## src/rtl/framebuffer_read_sequencer.sv

```systemverilog
// Framebuffer read sequencer: issues row/bit-plane/channel read addresses one RAM latency ahead of
// the LED driver's STREAM-mode data slots, drives the multiplex row select and tracks the displayed slice.
module framebuffer_read_sequencer #(
    parameter int BLANKING_TIME = 72,
    parameter int NB_MUX        = 8,
    parameter int NB_SLICES     = 128,
    parameter int POKER_BITS    = 9,
    parameter int CHANNELS      = 48,
    parameter int READ_LATENCY  = 1
) (
    input  logic                         clk_lse,
    input  logic                         rst,
    input  logic                         stream_en,
    input  logic                         position_sync,
    output logic                         framebuffer_sync,
    output logic                         fb_rd_en,
    output logic [$clog2(NB_SLICES)-1:0] fb_rd_slice,
    output logic [$clog2(NB_MUX)-1:0]    fb_rd_mux,
    output logic [3:0]                   fb_rd_bit,
    output logic [5:0]                   fb_rd_chan,
    output logic [NB_MUX-1:0]            mux_sel,
    output logic [$clog2(NB_SLICES)-1:0] slice_index,
    output logic                         resync_err
);

    localparam int SEG_LEN = BLANKING_TIME + POKER_BITS * (CHANNELS + 1);
    localparam int SEG_W   = $clog2(SEG_LEN);
    localparam int SL_W    = $clog2(NB_SLICES);
    localparam int MX_W    = $clog2(NB_MUX);

    localparam logic [SEG_W-1:0] SEG_LAST   = SEG_W'(SEG_LEN - 1);
    localparam logic [SEG_W-1:0] BLANK_CNT  = SEG_W'(BLANKING_TIME);
    localparam logic [SEG_W-1:0] LAT_CNT    = SEG_W'(READ_LATENCY);
    localparam logic [MX_W-1:0]  ROW_LAST   = MX_W'(NB_MUX - 1);
    localparam logic [SL_W-1:0]  SLICE_LAST = SL_W'(NB_SLICES - 1);
    localparam logic [5:0]       CHAN_LAST  = 6'(CHANNELS);
    localparam logic [3:0]       TOP_PLANE  = 4'(POKER_BITS - 1);

    // A lookahead longer than the blanking would have to start reading while still ARMED.
    generate
        if (READ_LATENCY < 1 || READ_LATENCY > 4 || READ_LATENCY > BLANKING_TIME) begin : g_bad_latency
            $error("framebuffer_read_sequencer: READ_LATENCY must be 1..4 and not exceed BLANKING_TIME");
        end
    endgenerate

    typedef enum logic [1:0] {IDLE, ARMED, RUN} state_t;

    state_t            state, state_next;
    logic [SEG_W-1:0]  seg_cnt;
    logic [MX_W-1:0]   row_cnt;
    logic              pending;
    logic [SEG_W-1:0]  la_cnt;
    logic [5:0]        la_pos;
    logic [3:0]        la_grp;

    logic              seg_wrap, row_wrap, slice_boundary, force_zero, la_cross;
    logic [SL_W-1:0]   slice_natural, la_slice;
    logic [MX_W-1:0]   la_row;

    assign seg_wrap       = (seg_cnt == SEG_LAST);
    assign row_wrap       = (row_cnt == ROW_LAST);
    assign slice_boundary = (state == RUN) && seg_wrap && row_wrap;
    assign force_zero     = pending || position_sync;
    assign slice_natural  = (slice_index == SLICE_LAST) ? '0 : slice_index + 1'b1;

    // NOTE: every always_comb output gets a default before any branch, so no path can infer a latch.
    always_comb begin
        state_next       = state;
        framebuffer_sync = 1'b0;
        case (state)
            IDLE:  if (stream_en) state_next = ARMED;
            ARMED: begin
                if (position_sync) begin
                    framebuffer_sync = 1'b1;
                    state_next       = RUN;
                end else if (!stream_en) begin
                    state_next = IDLE;
                end
            end
            RUN:     state_next = RUN;
            default: state_next = IDLE;
        endcase
    end

    // NOTE: state registers use non-blocking assignments so all of them update from pre-edge values.
    always_ff @(posedge clk_lse) begin
        if (rst) begin
            state       <= IDLE;
            seg_cnt     <= '0;
            row_cnt     <= '0;
            slice_index <= '0;
            pending     <= 1'b0;
            resync_err  <= 1'b0;
            la_cnt      <= '0;
            la_pos      <= '0;
            la_grp      <= '0;
        end else begin
            state <= state_next;
            case (state)
                ARMED: begin
                    seg_cnt     <= '0;
                    row_cnt     <= '0;
                    slice_index <= '0;
                    pending     <= 1'b0;
                    la_cnt      <= LAT_CNT;
                    la_pos      <= '0;
                    la_grp      <= '0;
                end
                RUN: begin
                    seg_cnt <= seg_wrap ? '0 : seg_cnt + 1'b1;
                    if (seg_wrap) row_cnt <= row_wrap ? '0 : row_cnt + 1'b1;

                    if (slice_boundary) begin
                        slice_index <= force_zero ? '0 : slice_natural;
                        pending     <= 1'b0;
                        if (force_zero && slice_natural != '0) resync_err <= 1'b1;
                    end else if (position_sync) begin
                        pending <= 1'b1;
                    end

                    // Lookahead walks the same segment pattern READ_LATENCY cycles early.
                    if (la_cnt == SEG_LAST) begin
                        la_cnt <= '0;
                        la_pos <= '0;
                        la_grp <= '0;
                    end else begin
                        la_cnt <= la_cnt + 1'b1;
                        if (la_cnt < BLANK_CNT) begin
                            la_pos <= '0;
                            la_grp <= '0;
                        end else if (la_pos == CHAN_LAST) begin
                            la_pos <= '0;
                            la_grp <= la_grp + 1'b1;
                        end else begin
                            la_pos <= la_pos + 1'b1;
                        end
                    end
                end
                default: ;
            endcase
        end
    end

    always_comb begin
        la_cross = (la_cnt < seg_cnt);
        la_row   = row_cnt;
        la_slice = slice_index;
        if (la_cross) begin
            la_row = row_wrap ? '0 : row_cnt + 1'b1;
            if (row_wrap) la_slice = force_zero ? '0 : slice_natural;
        end

        fb_rd_en    = (state == RUN) && (la_pos != '0);
        fb_rd_slice = '0;
        fb_rd_mux   = '0;
        fb_rd_bit   = '0;
        fb_rd_chan  = '0;
        if (fb_rd_en) begin
            fb_rd_slice = la_slice;
            fb_rd_mux   = la_row;
            fb_rd_bit   = TOP_PLANE - la_grp;
            fb_rd_chan  = CHAN_LAST - la_pos;
        end

        mux_sel = '0;
        if (state == RUN) mux_sel[row_cnt] = 1'b1;
    end

endmodule

```

## config.mk

```make
export PLATFORM = ihp-sg13g2
export DESIGN_NAME = framebuffer_read_sequencer
export DESIGN_NICKNAME = d
export VERILOG_FILES = /design/src/rtl/framebuffer_read_sequencer.sv
export SDC_FILE = /design/constraint.sdc
export NUM_CORES = 1
export LEC_CHECK = 0
export BUFFER_PORTS_ARGS = -buffer_cell sg13g2_buf_2
export CAP_MARGIN = 0
export CORE_MARGIN = 35
export CORE_UTILIZATION = 60
export DETAILED_ROUTE_END_ITERATION = 7
export PLACE_DENSITY = 0.85
export SLEW_MARGIN = 20
export SYNTH_ARGS = -nofsm -noshare
export SYNTH_HDL_FRONTEND = slang
export SYNTH_SLANG_ARGS = --single-unit
```

## constraint.sdc

```tcl
create_clock -name clk_lse -period 1.55 [get_ports clk_lse]
set_input_delay 0 -clock clk_lse [delete_from_list [all_inputs] [get_ports clk_lse]]
set_output_delay 0 -clock clk_lse [all_outputs]
set_load 0.005 [all_outputs]
```

; ---- Word-level counts from Yosys, hierarchy flattened
; Index checks and enable logic that the tools add are counted.
[classes]
n_reduce_logical = 16
muxes = 38
n_lt_le_gt_ge = 4
eq_ne = 13
addsub = 8
[ops]
columns = cell, count
row1 = $mux W7, 6
row2 = $pmux W10 S2, 2
row3 = $mux W6, 4
row4 = $add A10 B1 Y10 const B, 2
row5 = $eq A10 B10 Y1 const B, 2
row6 = $mux W10, 2
row7 = $mux W4, 4
row8 = $pmux W7 S2, 1
row9 = $mux W3, 4
row10 = $pmux W6 S2, 1
row11 = $lt A10 B10 Y1, 1
row12 = $lt A10 B7 Y1 const B, 1
row13 = $reduce_and A2 Y1, 5
row14 = $mux W8, 1
row15 = $pmux W4 S2, 1
row16 = $add A7 B1 Y7 const B, 1
row17 = $eq A7 B7 Y1 const B, 1
row18 = $reduce_bool A7 Y1, 1
row19 = $add A6 B1 Y6 const B, 1
row20 = $eq A6 B6 Y1 const B, 1
row21 = $mux W2, 3
row22 = $ne A2 B2 Y1 const B, 3
row23 = $ne A3 B3 Y1 const B, 2
row24 = $pmux W2 S3, 1
row25 = other kinds (20), 28
[totals]
wordCells = 88
out_inout_bits = 38
input_bits = 4
register_bits = 44

; ---- Depth between registers and ports, before layout
; Gate-level depths: netlist of the first run.
[logic_depth]
depth_word = 6
mapped_depth = 11

; ---- Worst setup path before layout of the first run
; Ideal clock, no wire load.
[synth_timing]
path_kind = register to register
startpoint = register seg_cnt[3]
endpoint = register slice_index[5]
synth_period_minus_slack_ns = 1.337
path_slack_ns = 0.213
required_ns = 1.425
stages_incl_launch_ff = 10
setup_ns = 0.125
path_buffers = 2
arrival_time_ns = 1.213
cell_sequence = dfrbpq_1 > buf_16 > nor4_2 > nand4_1 > buf_4 > nor4_2 > nand2_2 > o21ai_1 > nand2_1 > a21oi_2
[synth_via]
elab_chain_len = 5
[synth_rtl]
columns = item, line
row1 = "start, declared", 49  ; logic [SEG_W-1:0] seg_cnt;
row2 = "start signal, assigned", 110  ; seg_cnt <= seg_wrap ? '0 : seg_cnt + 1'b1;
row3 = $eq A10 B10 Y1, 60  ; assign seg_wrap = (seg_cnt == SEG_LAST);
row4 = $logic_and A1 B1 Y1 (2 in a row), 62  ; assign slice_boundary = (state == RUN) && seg_wrap && row_wrap;
row5 = $ne A2 B2 Y1 (no source line), -
row6 = $reduce_and A2 Y1 (no source line), -
row7 = "end signal, assigned", 114  ; slice_index <= force_zero ? '0 : slice_natural;
row8 = "end, declared", 22  ; output logic [$clog2(NB_SLICES)-1:0] slice_index,
; Every way passes these cells.
; A chain may end at the register's enable or synchronous reset.

; ---- Worst setup path in the final report of the first run
[layout_timing]
startpoint = register seg_cnt[1]
endpoint = output port fb_rd_mux[1]
[layout_via]
elab_chain_len = 3
[layout_rtl]
columns = item, line
row1 = $lt A10 B10 Y1, 145  ; la_cross = (la_cnt < seg_cnt);
row2 = $mux W3, 148  ; if (la_cross) begin
row3 = $mux W3, 158  ; if (fb_rd_en) begin
row4 = "end, declared", 18  ; output logic [$clog2(NB_MUX)-1:0] fb_rd_mux,
; Every way passes these cells.

==> results of run 1 <==
-- where the power goes --
group          internal [mW]  total (mW)  switching [mW]
registers               1.54        1.55         0.00971
logic                 0.0478       0.139          0.0912
clock network          0.222       0.503           0.281
-- metal layers --
metal | track usage [%] | up-vias | wire length, um
Metal5 | 0 | - | 0
Metal4 | 0.184 | 0 | 491
Metal3 | 9.29 | 90 | 5630
Metal2 | 13.7 | 1461 | 6360
Metal1 | - | 1718 | -
-- tightest hold or removal path: stages (launching register included) --
cell and delay [ns]:
dfrbpq_1 0.19, inv_1 0.04, a21oi_1 0.05
-- state kept, by name, indices dropped and copies added (netlist names) --
signal and count:
seg_cnt 10, la_grp 4, slice_index 7, la_pos 6
pending 1, row_cnt 3, state 2, resync_err 1
la_cnt 10
-- metrics by stage --
step / util (%) / cell area [um2] / cells / hold slack, ns / setup TNS [ns]
after floorplan: - / 6320 / 493 / 0.0654 / 0
after global placement: 67.9 / 6400 / 522 / 0.160 / 0
after detailed placement: 67.9 / 6400 / 522 / 0.159 / 0
after CTS: 70.2 / 6630 / 539 / 0.00180 / 0
after global routing: 72.3 / 6820 / 556 / 0.309 / -0.402
final: 72.3 / 6820 / 556 / 0.312 / 0
-- kinds of logic after synthesis --
| kind of cell | after synthesis | share of synthesized area (%) |
|---|---|---|
| AOI/OAI and AO/OA | 95 | 15.6 |
| xor gates and xnor gates | 13 | 3.14 |
| buffers and inverters | 67 | 10.9 |
| DFF | 44 | 35.9 |
| muxes | 3 | 0.906 |
| other | 1 | 0.121 |
| and+or+nand+nor | 227 | 33.4 |
-- how the worst min path moves through the flow --
stage / endpoint / from
floorplan: framebuffer_sync / position_sync
global placement: state[0] / stream_en
detailed placement: state[0] / stream_en
CTS: pending / position_sync
global route: row_cnt[0] / rst
finish: resync_err / resync_err
-- placed cells by master, fill, tap and decap left out, types with 4 or more instances in the layout --
master / n
buf_4: 10
nand3_1: 29
and2_1: 9
nor2_1: 48
nor2_2: 4
xnor2_1: 9
dfrbpq_2: 9
nand2_1: 42
a21oi_1: 34
a221oi_1: 4
nand3b_1: 6
xor2_1: 4
nand2b_1: 13
inv_1: 25
nor2b_1: 14
a21o_1: 7
a21oi_2: 5
o21ai_1: 41
dlygate4sd3_1: 4
nor4_1: 6
dfrbpq_1: 35
nand4_1: 10
nor3_1: 23
buf_2: 44
or2_1: 5
buf_1: 45
tiehi: 44
-- area by class of cell --
| class | instances | area, um2 |
|---|---|---|
| Timing Repair Buffer | 95 | 829 |
| Fill cell | 469 | 2620 |
| Tie cell | 44 | 319 |
| Multi-Input combinational cell | 338 | 3220 |
| Clock inverter | 4 | 21.8 |
| Clock buffer | 9 | 131 |
| Inverter | 22 | 125 |
| Sequential cell | 44 | 2170 |
-- repair_timing --
action                                  CTS  global route
pin swaps                                 1             9
setup buffers                             1            16
gates resized for setup                   8            15
hold buffers                              3             1
endpoints found under the hold margin     4             1
endpoints found under the setup margin   10            16
==> results_dict.tcl, run 1 <==
set metrics [dict create \
    port_buffers 41 \
    grt_antenna_before_repair 0 \
    yosysSeqAreaShare_pct 35.9 \
    dpl.hpwl_um 9500 \
    r2r_end "slice_index[2]" \
    cts.sinks 44 \
    via_count 3269 \
    ant_nets 0 \
    cp_top_family "compound AO/OA/AOI/OAI gates" \
    p_total_mw 2.20 \
    ys_top_cells_by_count "nor2_1, dfrbpq_1, nand2_1, o21ai_1, a21oi_1" \
    peakVddDrop_v 0.00312 \
    cap_violations 0 \
    layout.nets 558 \
    hp-class "reg -> reg" \
    critPathSlowestCell "dfrbpq_2" \
    cp_num_cells 10 \
    wl_per_cell_um 22.4 \
    synth_area_leaders "dfrbpq_1, o21ai_1, nor2_1" \
    max_stage_delay_ns 0.21 \
    synth-main-ff-cell "dfrbpq_1" \
    cts_buffers 9 \
    drv_fanout 0 \
    clk_path_buf_depth 2 \
    timing.fmax_ghz 0.673 \
    drt_iter0_drc 192 \
    avgSynthCellArea_um2 13.3 \
    vias_per_cell 5.88 \
    syn2layout_area_growth_pct 13.5 \
    cp.arrival_ns 1.49 \
    reg2reg_from "seg_cnt[3]" \
    first_pass_iters 4 \
    tightest_slew_ns 0.283 \
    yosys_warnings 1 \
    synth_top_area_share_pct 35.9 \
    clockRootBuffer "buf_4" \
    syn_area_um2 6010 \
    end_kind "output pin" \
    grt_overflow 0 \
    crit_start "seg_cnt[1]" \
    cp.required_ns 1.55 \
    grt_usage_pct 5.69 \
    synthCells 450 \
    post_synth_num_cell_types 37 \
    core_area_um2 9430 \
    max_slew_margin_pct 88.7 \
    die_area_um2 28900 \
    path_buf_inv 3 \
    ys_ff_latch 44 \
    die_w_um 170 \
    cts.clk_slew.worst_paths_ns 0.05 \
    drt-total-wl_um 12500 \
    pre_cts_ws_ns 0.148 \
    post-route-min-period_ns 1.49 \
    diodes 0 \
    r2r_setup_slack_ns 0.11 \
    critPathLaunchType "flip-flop" \
    setup_slack_ns 0.0644 \
    grt_max_degree 9 \
    route.detailed.drc 0 \
    crit_end "fb_rd_mux[1]" \
    power_leakage_nw 192 \
    crit_path_cell_trace "nand2b_1 -> a221oi_1 -> a221oi_1 -> o21ai_1 -> buf_2 -> buf_2 -> a21oi_2 -> xnor2_1 -> nor2_1 -> buf_2" \
    timing_hold_violations_final 0 \
    clock_latency_ns 0.23 \
    rows 25 \
    hold_depth 2 \
    num_tap_cells 0 \
    synth_top_area_cell "dfrbpq_1" \
    cp_max_fo 5 \
    first_global_vias 3128 \
    start_util_pct 63.7 \
    place.gp.congestion 0.539 \
    htreeDepth 3 \
    fin_skew_ns 0.00751 \
    cts_tree "built" \
    synthMostInstantiatedCell "nor2_1" \
    min_period_over_period_pct 95.8 \
    crit_type "reg -> out" \
    die_h_um 170 \
    grt_pass1_wl_um 19300 \
    rsz0062_at_grt "true" \
    outcome "finished clean" \
    drive_gt1_share_pct 15.8 \
    r2r_cells 8 \
    path_common_cell "buf_2" \
    ioPinCount 42 \
    maxSlewViolCount 0 \
    p_per_area_nw_per_um2 322 \
    setup_viol 0 \
]
Power figures use the tool's default switching activity.
==> run 2: changes to the inputs <==
Settings changed: CORE_UTILIZATION 60 to 45, PLACE_DENSITY 0.85 to 0.66.
Clock period 1.55 ns to 1.4 ns, I/O delays scaled along.
==> run 2 against run 1 <==
  * The run now ends with negative setup slack unresolved
  * Critical path depth is 2 higher
  * Global-route usage is 0.68 points lower
  * Flip-flop and latch count stayed put
  * Combinational power is 18% higher
  * Largest power group unchanged
==> results_dict.tcl, run 2 (synthesis results as in run 1) <==
set metrics [dict create \
    final_common_cell "buf_1" \
    diodes 0 \
    die_area_um2 34400 \
    dp_cells 533 \
    num_tap_cells 0 \
    end_kind "output pin" \
    maxSlewViolCount 0 \
    clockRootBuffer "buf_4" \
    wl_per_cell_um 22.6 \
    top_regs "la_cnt (10), seg_cnt (10), slice_index (7)" \
    place_area_um2 6490 \
    layout.nets 572 \
    cts_tree "built" \
    port_buffers 41 \
    grt_antenna_before_repair 0 \
    holdWs_ns 0.0182 \
    cp_max_fo 8 \
    clk_path_buf_depth 2 \
    first_pass_iters 4 \
    path_buf_inv 5 \
    core_area_um2 12600 \
    fin_skew_ns 0.00813 \
    grt_max_degree 9 \
    syn2layout_area_growth_pct 17.0 \
    p_total_mw 2.44 \
    power_leakage_nw 373 \
    tightest_slew_ns 0.296 \
    cp.required_ns 1.40 \
    nFillCells 753 \
    crit_type "reg -> out" \
    clock_latency_ns 0.23 \
    cp.arrival_ns 1.47 \
    crit_path_cell_trace "buf_8 -> nand2b_1 -> a21oi_2 -> a221oi_1 -> o21ai_1 -> buf_2 -> buf_8 -> nand2_2 -> buf_8 -> nand4_1 -> a21oi_1 -> buf_2" \
    timing.fmax_ghz 0.682 \
    hp-class "in -> reg" \
    cp_top_family "buffers and inverters" \
    ant_nets 0 \
    metal2Wirelength_um 6890 \
    grt_overflow 0 \
    route.detailed.drc 0 \
    critPathSlowestCell "dfrbpq_2" \
    vias_per_cell 5.81 \
    via_count 3310 \
    setup_slack_ns -0.0661 \
    violations "negative setup slack" \
    path_common_cell "buf_8" \
    peakVddDrop_v 0.00481 \
    mostFrequentLayoutCells "buf_1, buf_2, nor2_1, tiehi, nand2_1" \
    htreeDepth 3 \
    min_period_over_period_pct 105 \
    place.gp.congestion 0.503 \
    metal3_wirelength_um 5530 \
    timing_hold_violations_final 0 \
    critPathLaunchType "flip-flop" \
    outcome "complete, but fails checks" \
    post-route-min-period_ns 1.47 \
    drv_fanout 0 \
    design_area_um2 7030 \
    dpl.hpwl_um 9920 \
    pre_cts_ws_ns 0.0116 \
    grt_usage_pct 5.00 \
    cts.sinks 44 \
    die_h_um 186 \
    grt_pass1_wl_um 20300 \
    first_global_vias 3194 \
    max_slew_margin_pct 88.2 \
    drive_gt1_share_pct 18.9 \
    route.metal4.wl_um 439 \
    rsz0062_at_grt "true" \
    cts_buffers 9 \
    p_per_area_nw_per_um2 347 \
    die_w_um 186 \
    cts.clk_slew.worst_paths_ns 0.05 \
    start_util_pct 47.6 \
    ioPinCount 42 \
    drt_iter0_drc 194 \
    cap_violations 0 \
    rows 29 \
    final_cells 570 \
    setup_viol 8 \
    drt-total-wl_um 12900 \
    max_stage_delay_ns 0.21 \
]
## run 2: area by class of cell
class | instances | area [um2] | area share, %
Tie cell | 44 | 319 | 4.55
Sequential cell | 44 | 2180 | 31.0
Clock buffer | 9 | 131 | 1.86
Inverter | 22 | 134 | 1.91
Clock inverter | 4 | 21.8 | 0.310
Timing Repair Buffer | 109 | 1000 | 14.3
Multi-Input combinational cell | 338 | 3240 | 46.1
## run 2: report_power, final
| part | internal [mW] | switching, mW | total (mW) |
|---|---|---|---|
| sequential | 1.71 | 0.00887 | 1.72 |
| clock | 0.245 | 0.306 | 0.552 |
| combinational | 0.0596 | 0.104 | 0.164 |
| total | 2.02 | 0.420 | 2.44 |
## run 2: final timing paths
path,startpoint,endpoint,slack [ns],depth (start not counted)
setup / recovery,seg_cnt[5],fb_rd_slice[6],-0.07,12
hold / removal,position_sync,pending,0.02,3
setup reg to reg,seg_cnt[3],slice_index[3],0.04,9
hold reg to reg,resync_err,resync_err,0.31,2
## run 2: what timing repair did
item	4_1_cts	5_1_grt
endpoints found under the setup margin	15	31
hold buffers	3	0
pin swaps	5	29
setup buffers	9	12
resized for setup	19	26
hold endpoints to repair	5	0
## run 2: through the flow
step	utilization, %	TNS (ns)
2_1_floorplan	-	0
3_3_place_gp	51.4	0
3_5_place_dp	51.4	0
4_1_cts	54.0	-0.320
5_1_grt	55.6	-1.96
6_report	55.6	-0.196
## run 2: worst min-delay path, cell delays in order
cell	delay, ns
buf_2	0.09
a22oi_1	0.08
nor3_1	0.04
## run 2: metal layers
layer   share of wire, %  GRT usage, %  vias up
Metal1                 -             -     1745
Metal2                53          12.8     1477
Metal3                43          7.76       86
Metal4               3.4             0        2
Metal5              0.19             0        -
==> run 3: changes to the inputs <==
Clock period 1.4 ns to 1.72 ns, I/O delays scaled along.
==> run 3 against run 2 <==
  * Worst setup slack better by 0.23 ns
  * Critical path depth down 2
  * Hold slack better by 0.010 ns
  * Non-clock buffer count down 35
  * Via count down 5.1%
  * Clock power down 20%
  * Global-route usage down 0.20 points
  * The run now ends clean
==> results_dict.tcl, run 3 (synthesis results as in run 1) <==
set metrics [dict create \
    cp.arrival_ns 1.55 \
    grt_antenna_before_repair 0 \
    cts.clk_slew.worst_paths_ns 0.05 \
    drt_iter0_drc 194 \
    dp_cells 518 \
    p_per_area_nw_per_um2 297 \
    clock_latency_ns 0.22 \
    crit_path_cell_trace "nor2b_1 -> a221oi_1 -> a221oi_1 -> o21ai_1 -> buf_2 -> buf_1 -> nand2_2 -> nand4_1 -> a21oi_1 -> buf_2" \
    grt_usage_pct 4.80 \
    fin_skew_ns 0.00588 \
    die_w_um 186 \
    tightest_slew_ns 0.263 \
    peakVddDrop_v 0.00321 \
    end_kind "output pin" \
    diodes 0 \
    crit_type "reg -> out" \
    dpl.hpwl_um 9710 \
    cp.required_ns 1.72 \
    reg2reg_from "seg_cnt[3]" \
    drt-total-wl_um 12100 \
    ioPinCount 42 \
    grt_overflow 0 \
    min_period_over_period_pct 90.3 \
    rsz0062_at_grt "false" \
    holdWs_ns 0.0284 \
    maxSlewViolCount 0 \
    core_area_um2 12600 \
    critPathLaunchType "flip-flop" \
    clk_path_buf_depth 2 \
    rows 29 \
    first_global_vias 3117 \
    timing.fmax_ghz 0.644 \
    num_tap_cells 0 \
    final_common_cell "nor2_1" \
    wl_per_cell_um 22.7 \
    cts_buffers 9 \
    max_stage_delay_ns 0.27 \
    cts.sinks 44 \
    path_buf_inv 3 \
    nFillCells 765 \
    crit_end "fb_rd_slice[2]" \
    die_h_um 186 \
    cp_num_cells 10 \
    htreeDepth 3 \
    vias_per_cell 5.87 \
    hp-class "in -> reg" \
    drive_gt1_share_pct 12.9 \
    final_cells 535 \
    first_pass_iters 4 \
    via_count 3140 \
    mostFrequentLayoutCells "nor2_1, tiehi, dfrbpq_1, nand2_1, buf_2" \
    post-route-min-period_ns 1.55 \
    top_regs "la_cnt (10), seg_cnt (10), slice_index (7)" \
    cap_violations 0 \
    p_total_mw 1.96 \
    grt_pass1_wl_um 19500 \
    r2r_end "slice_index[6]" \
    start_util_pct 47.6 \
    outcome "finished clean" \
    cp_top_family "compound AO/OA/AOI/OAI gates" \
    ant_nets 0 \
    die_area_um2 34400 \
    clockRootBuffer "buf_4" \
    grt_max_degree 9 \
    route.detailed.drc 0 \
    setup_tns_ns 0 \
    drv_fanout 0 \
    layout.nets 537 \
    critPathSlowestCell "dfrbpq_1" \
    place.gp.congestion 0.505 \
    crit_start "seg_cnt[0]" \
    cts_tree "built" \
    syn2layout_area_growth_pct 9.52 \
    r2r_cells 7 \
    timing_hold_violations_final 0 \
    r2r_setup_slack_ns 0.26 \
    max_slew_margin_pct 89.5 \
    port_buffers 41 \
    power_leakage_nw 398 \
    setup_viol 0 \
    cp_max_fo 8 \
]
==> run 3: cell types whose count changed in the layout (fill, tap and decap cells not counted), moves of 4 or more <==
cell / change
buf_1: -21
buf_2: -6
buf_8: -5
dfrbpq_1: +12
dfrbpq_2: -12
nor2_1: +4
nor2_2: -4
==> run 3: what timing repair did <==
action | in CTS | in global routing
gates resized for setup | 0 | 4
hold endpoints to repair | 1 | 0
setup buffers | 0 | 2
endpoints found under the setup margin | 0 | 8
hold buffers | 2 | 0
==> run 3: stage by stage <==
step | worst slack (ns) | util [%] | instance area [um2]
after detailed placement | 0.270 | 50.4 | 6370
final | 0.166 | 52.1 | 6580
after global routing | 0.00380 | 52.1 | 6580
after floorplan | 0.383 | - | 6320
after global placement | 0.334 | 50.4 | 6370
after CTS | 0.0547 | 51.9 | 6550
==> run 3: worst min-delay path: stages <==
cell     delay, ns
buf_2         0.09
a22oi_1       0.09
nor3_1        0.04
==> run 3: final cells by class <==
cell class / instances / area (um2) / area share [%]
multi-input cells: 338 / 3190 / 48.5
clock buffers: 9 / 131 / 1.99
clock inverters: 4 / 21.8 / 0.331
tie cells: 44 / 319 / 4.86
flip-flops and latches: 44 / 2160 / 32.8
repair buffers: 74 / 631 / 9.60
inverters: 22 / 125 / 1.90
==> run 3: worst min-delay path by stage <==
stage / cells past startpoint / slack, ns / start / endpoint
floorplan: 1 / 0.07 / position_sync / framebuffer_sync
global placement: 3 / 0.18 / stream_en / state[0]
detailed placement: 3 / 0.18 / stream_en / state[0]
CTS: 3 / 0.01 / position_sync / pending
global route: 3 / 0.02 / rst / seg_cnt[2]
finish: 3 / 0.03 / position_sync / pending
==> run 3: routing by layer <==
metal	wire length [um]	vias up	track usage, %
Metal5	46	-	0
Metal4	531	3	0
Metal3	5180	96	7.53
Metal2	6380	1364	12.1
Metal1	-	1677	-
==> run 3: where the power goes <==
group	internal, mW	switching, mW
clock network	0.200	0.240
registers	1.39	0.00927
logic	0.0372	0.0783
total	1.63	0.328
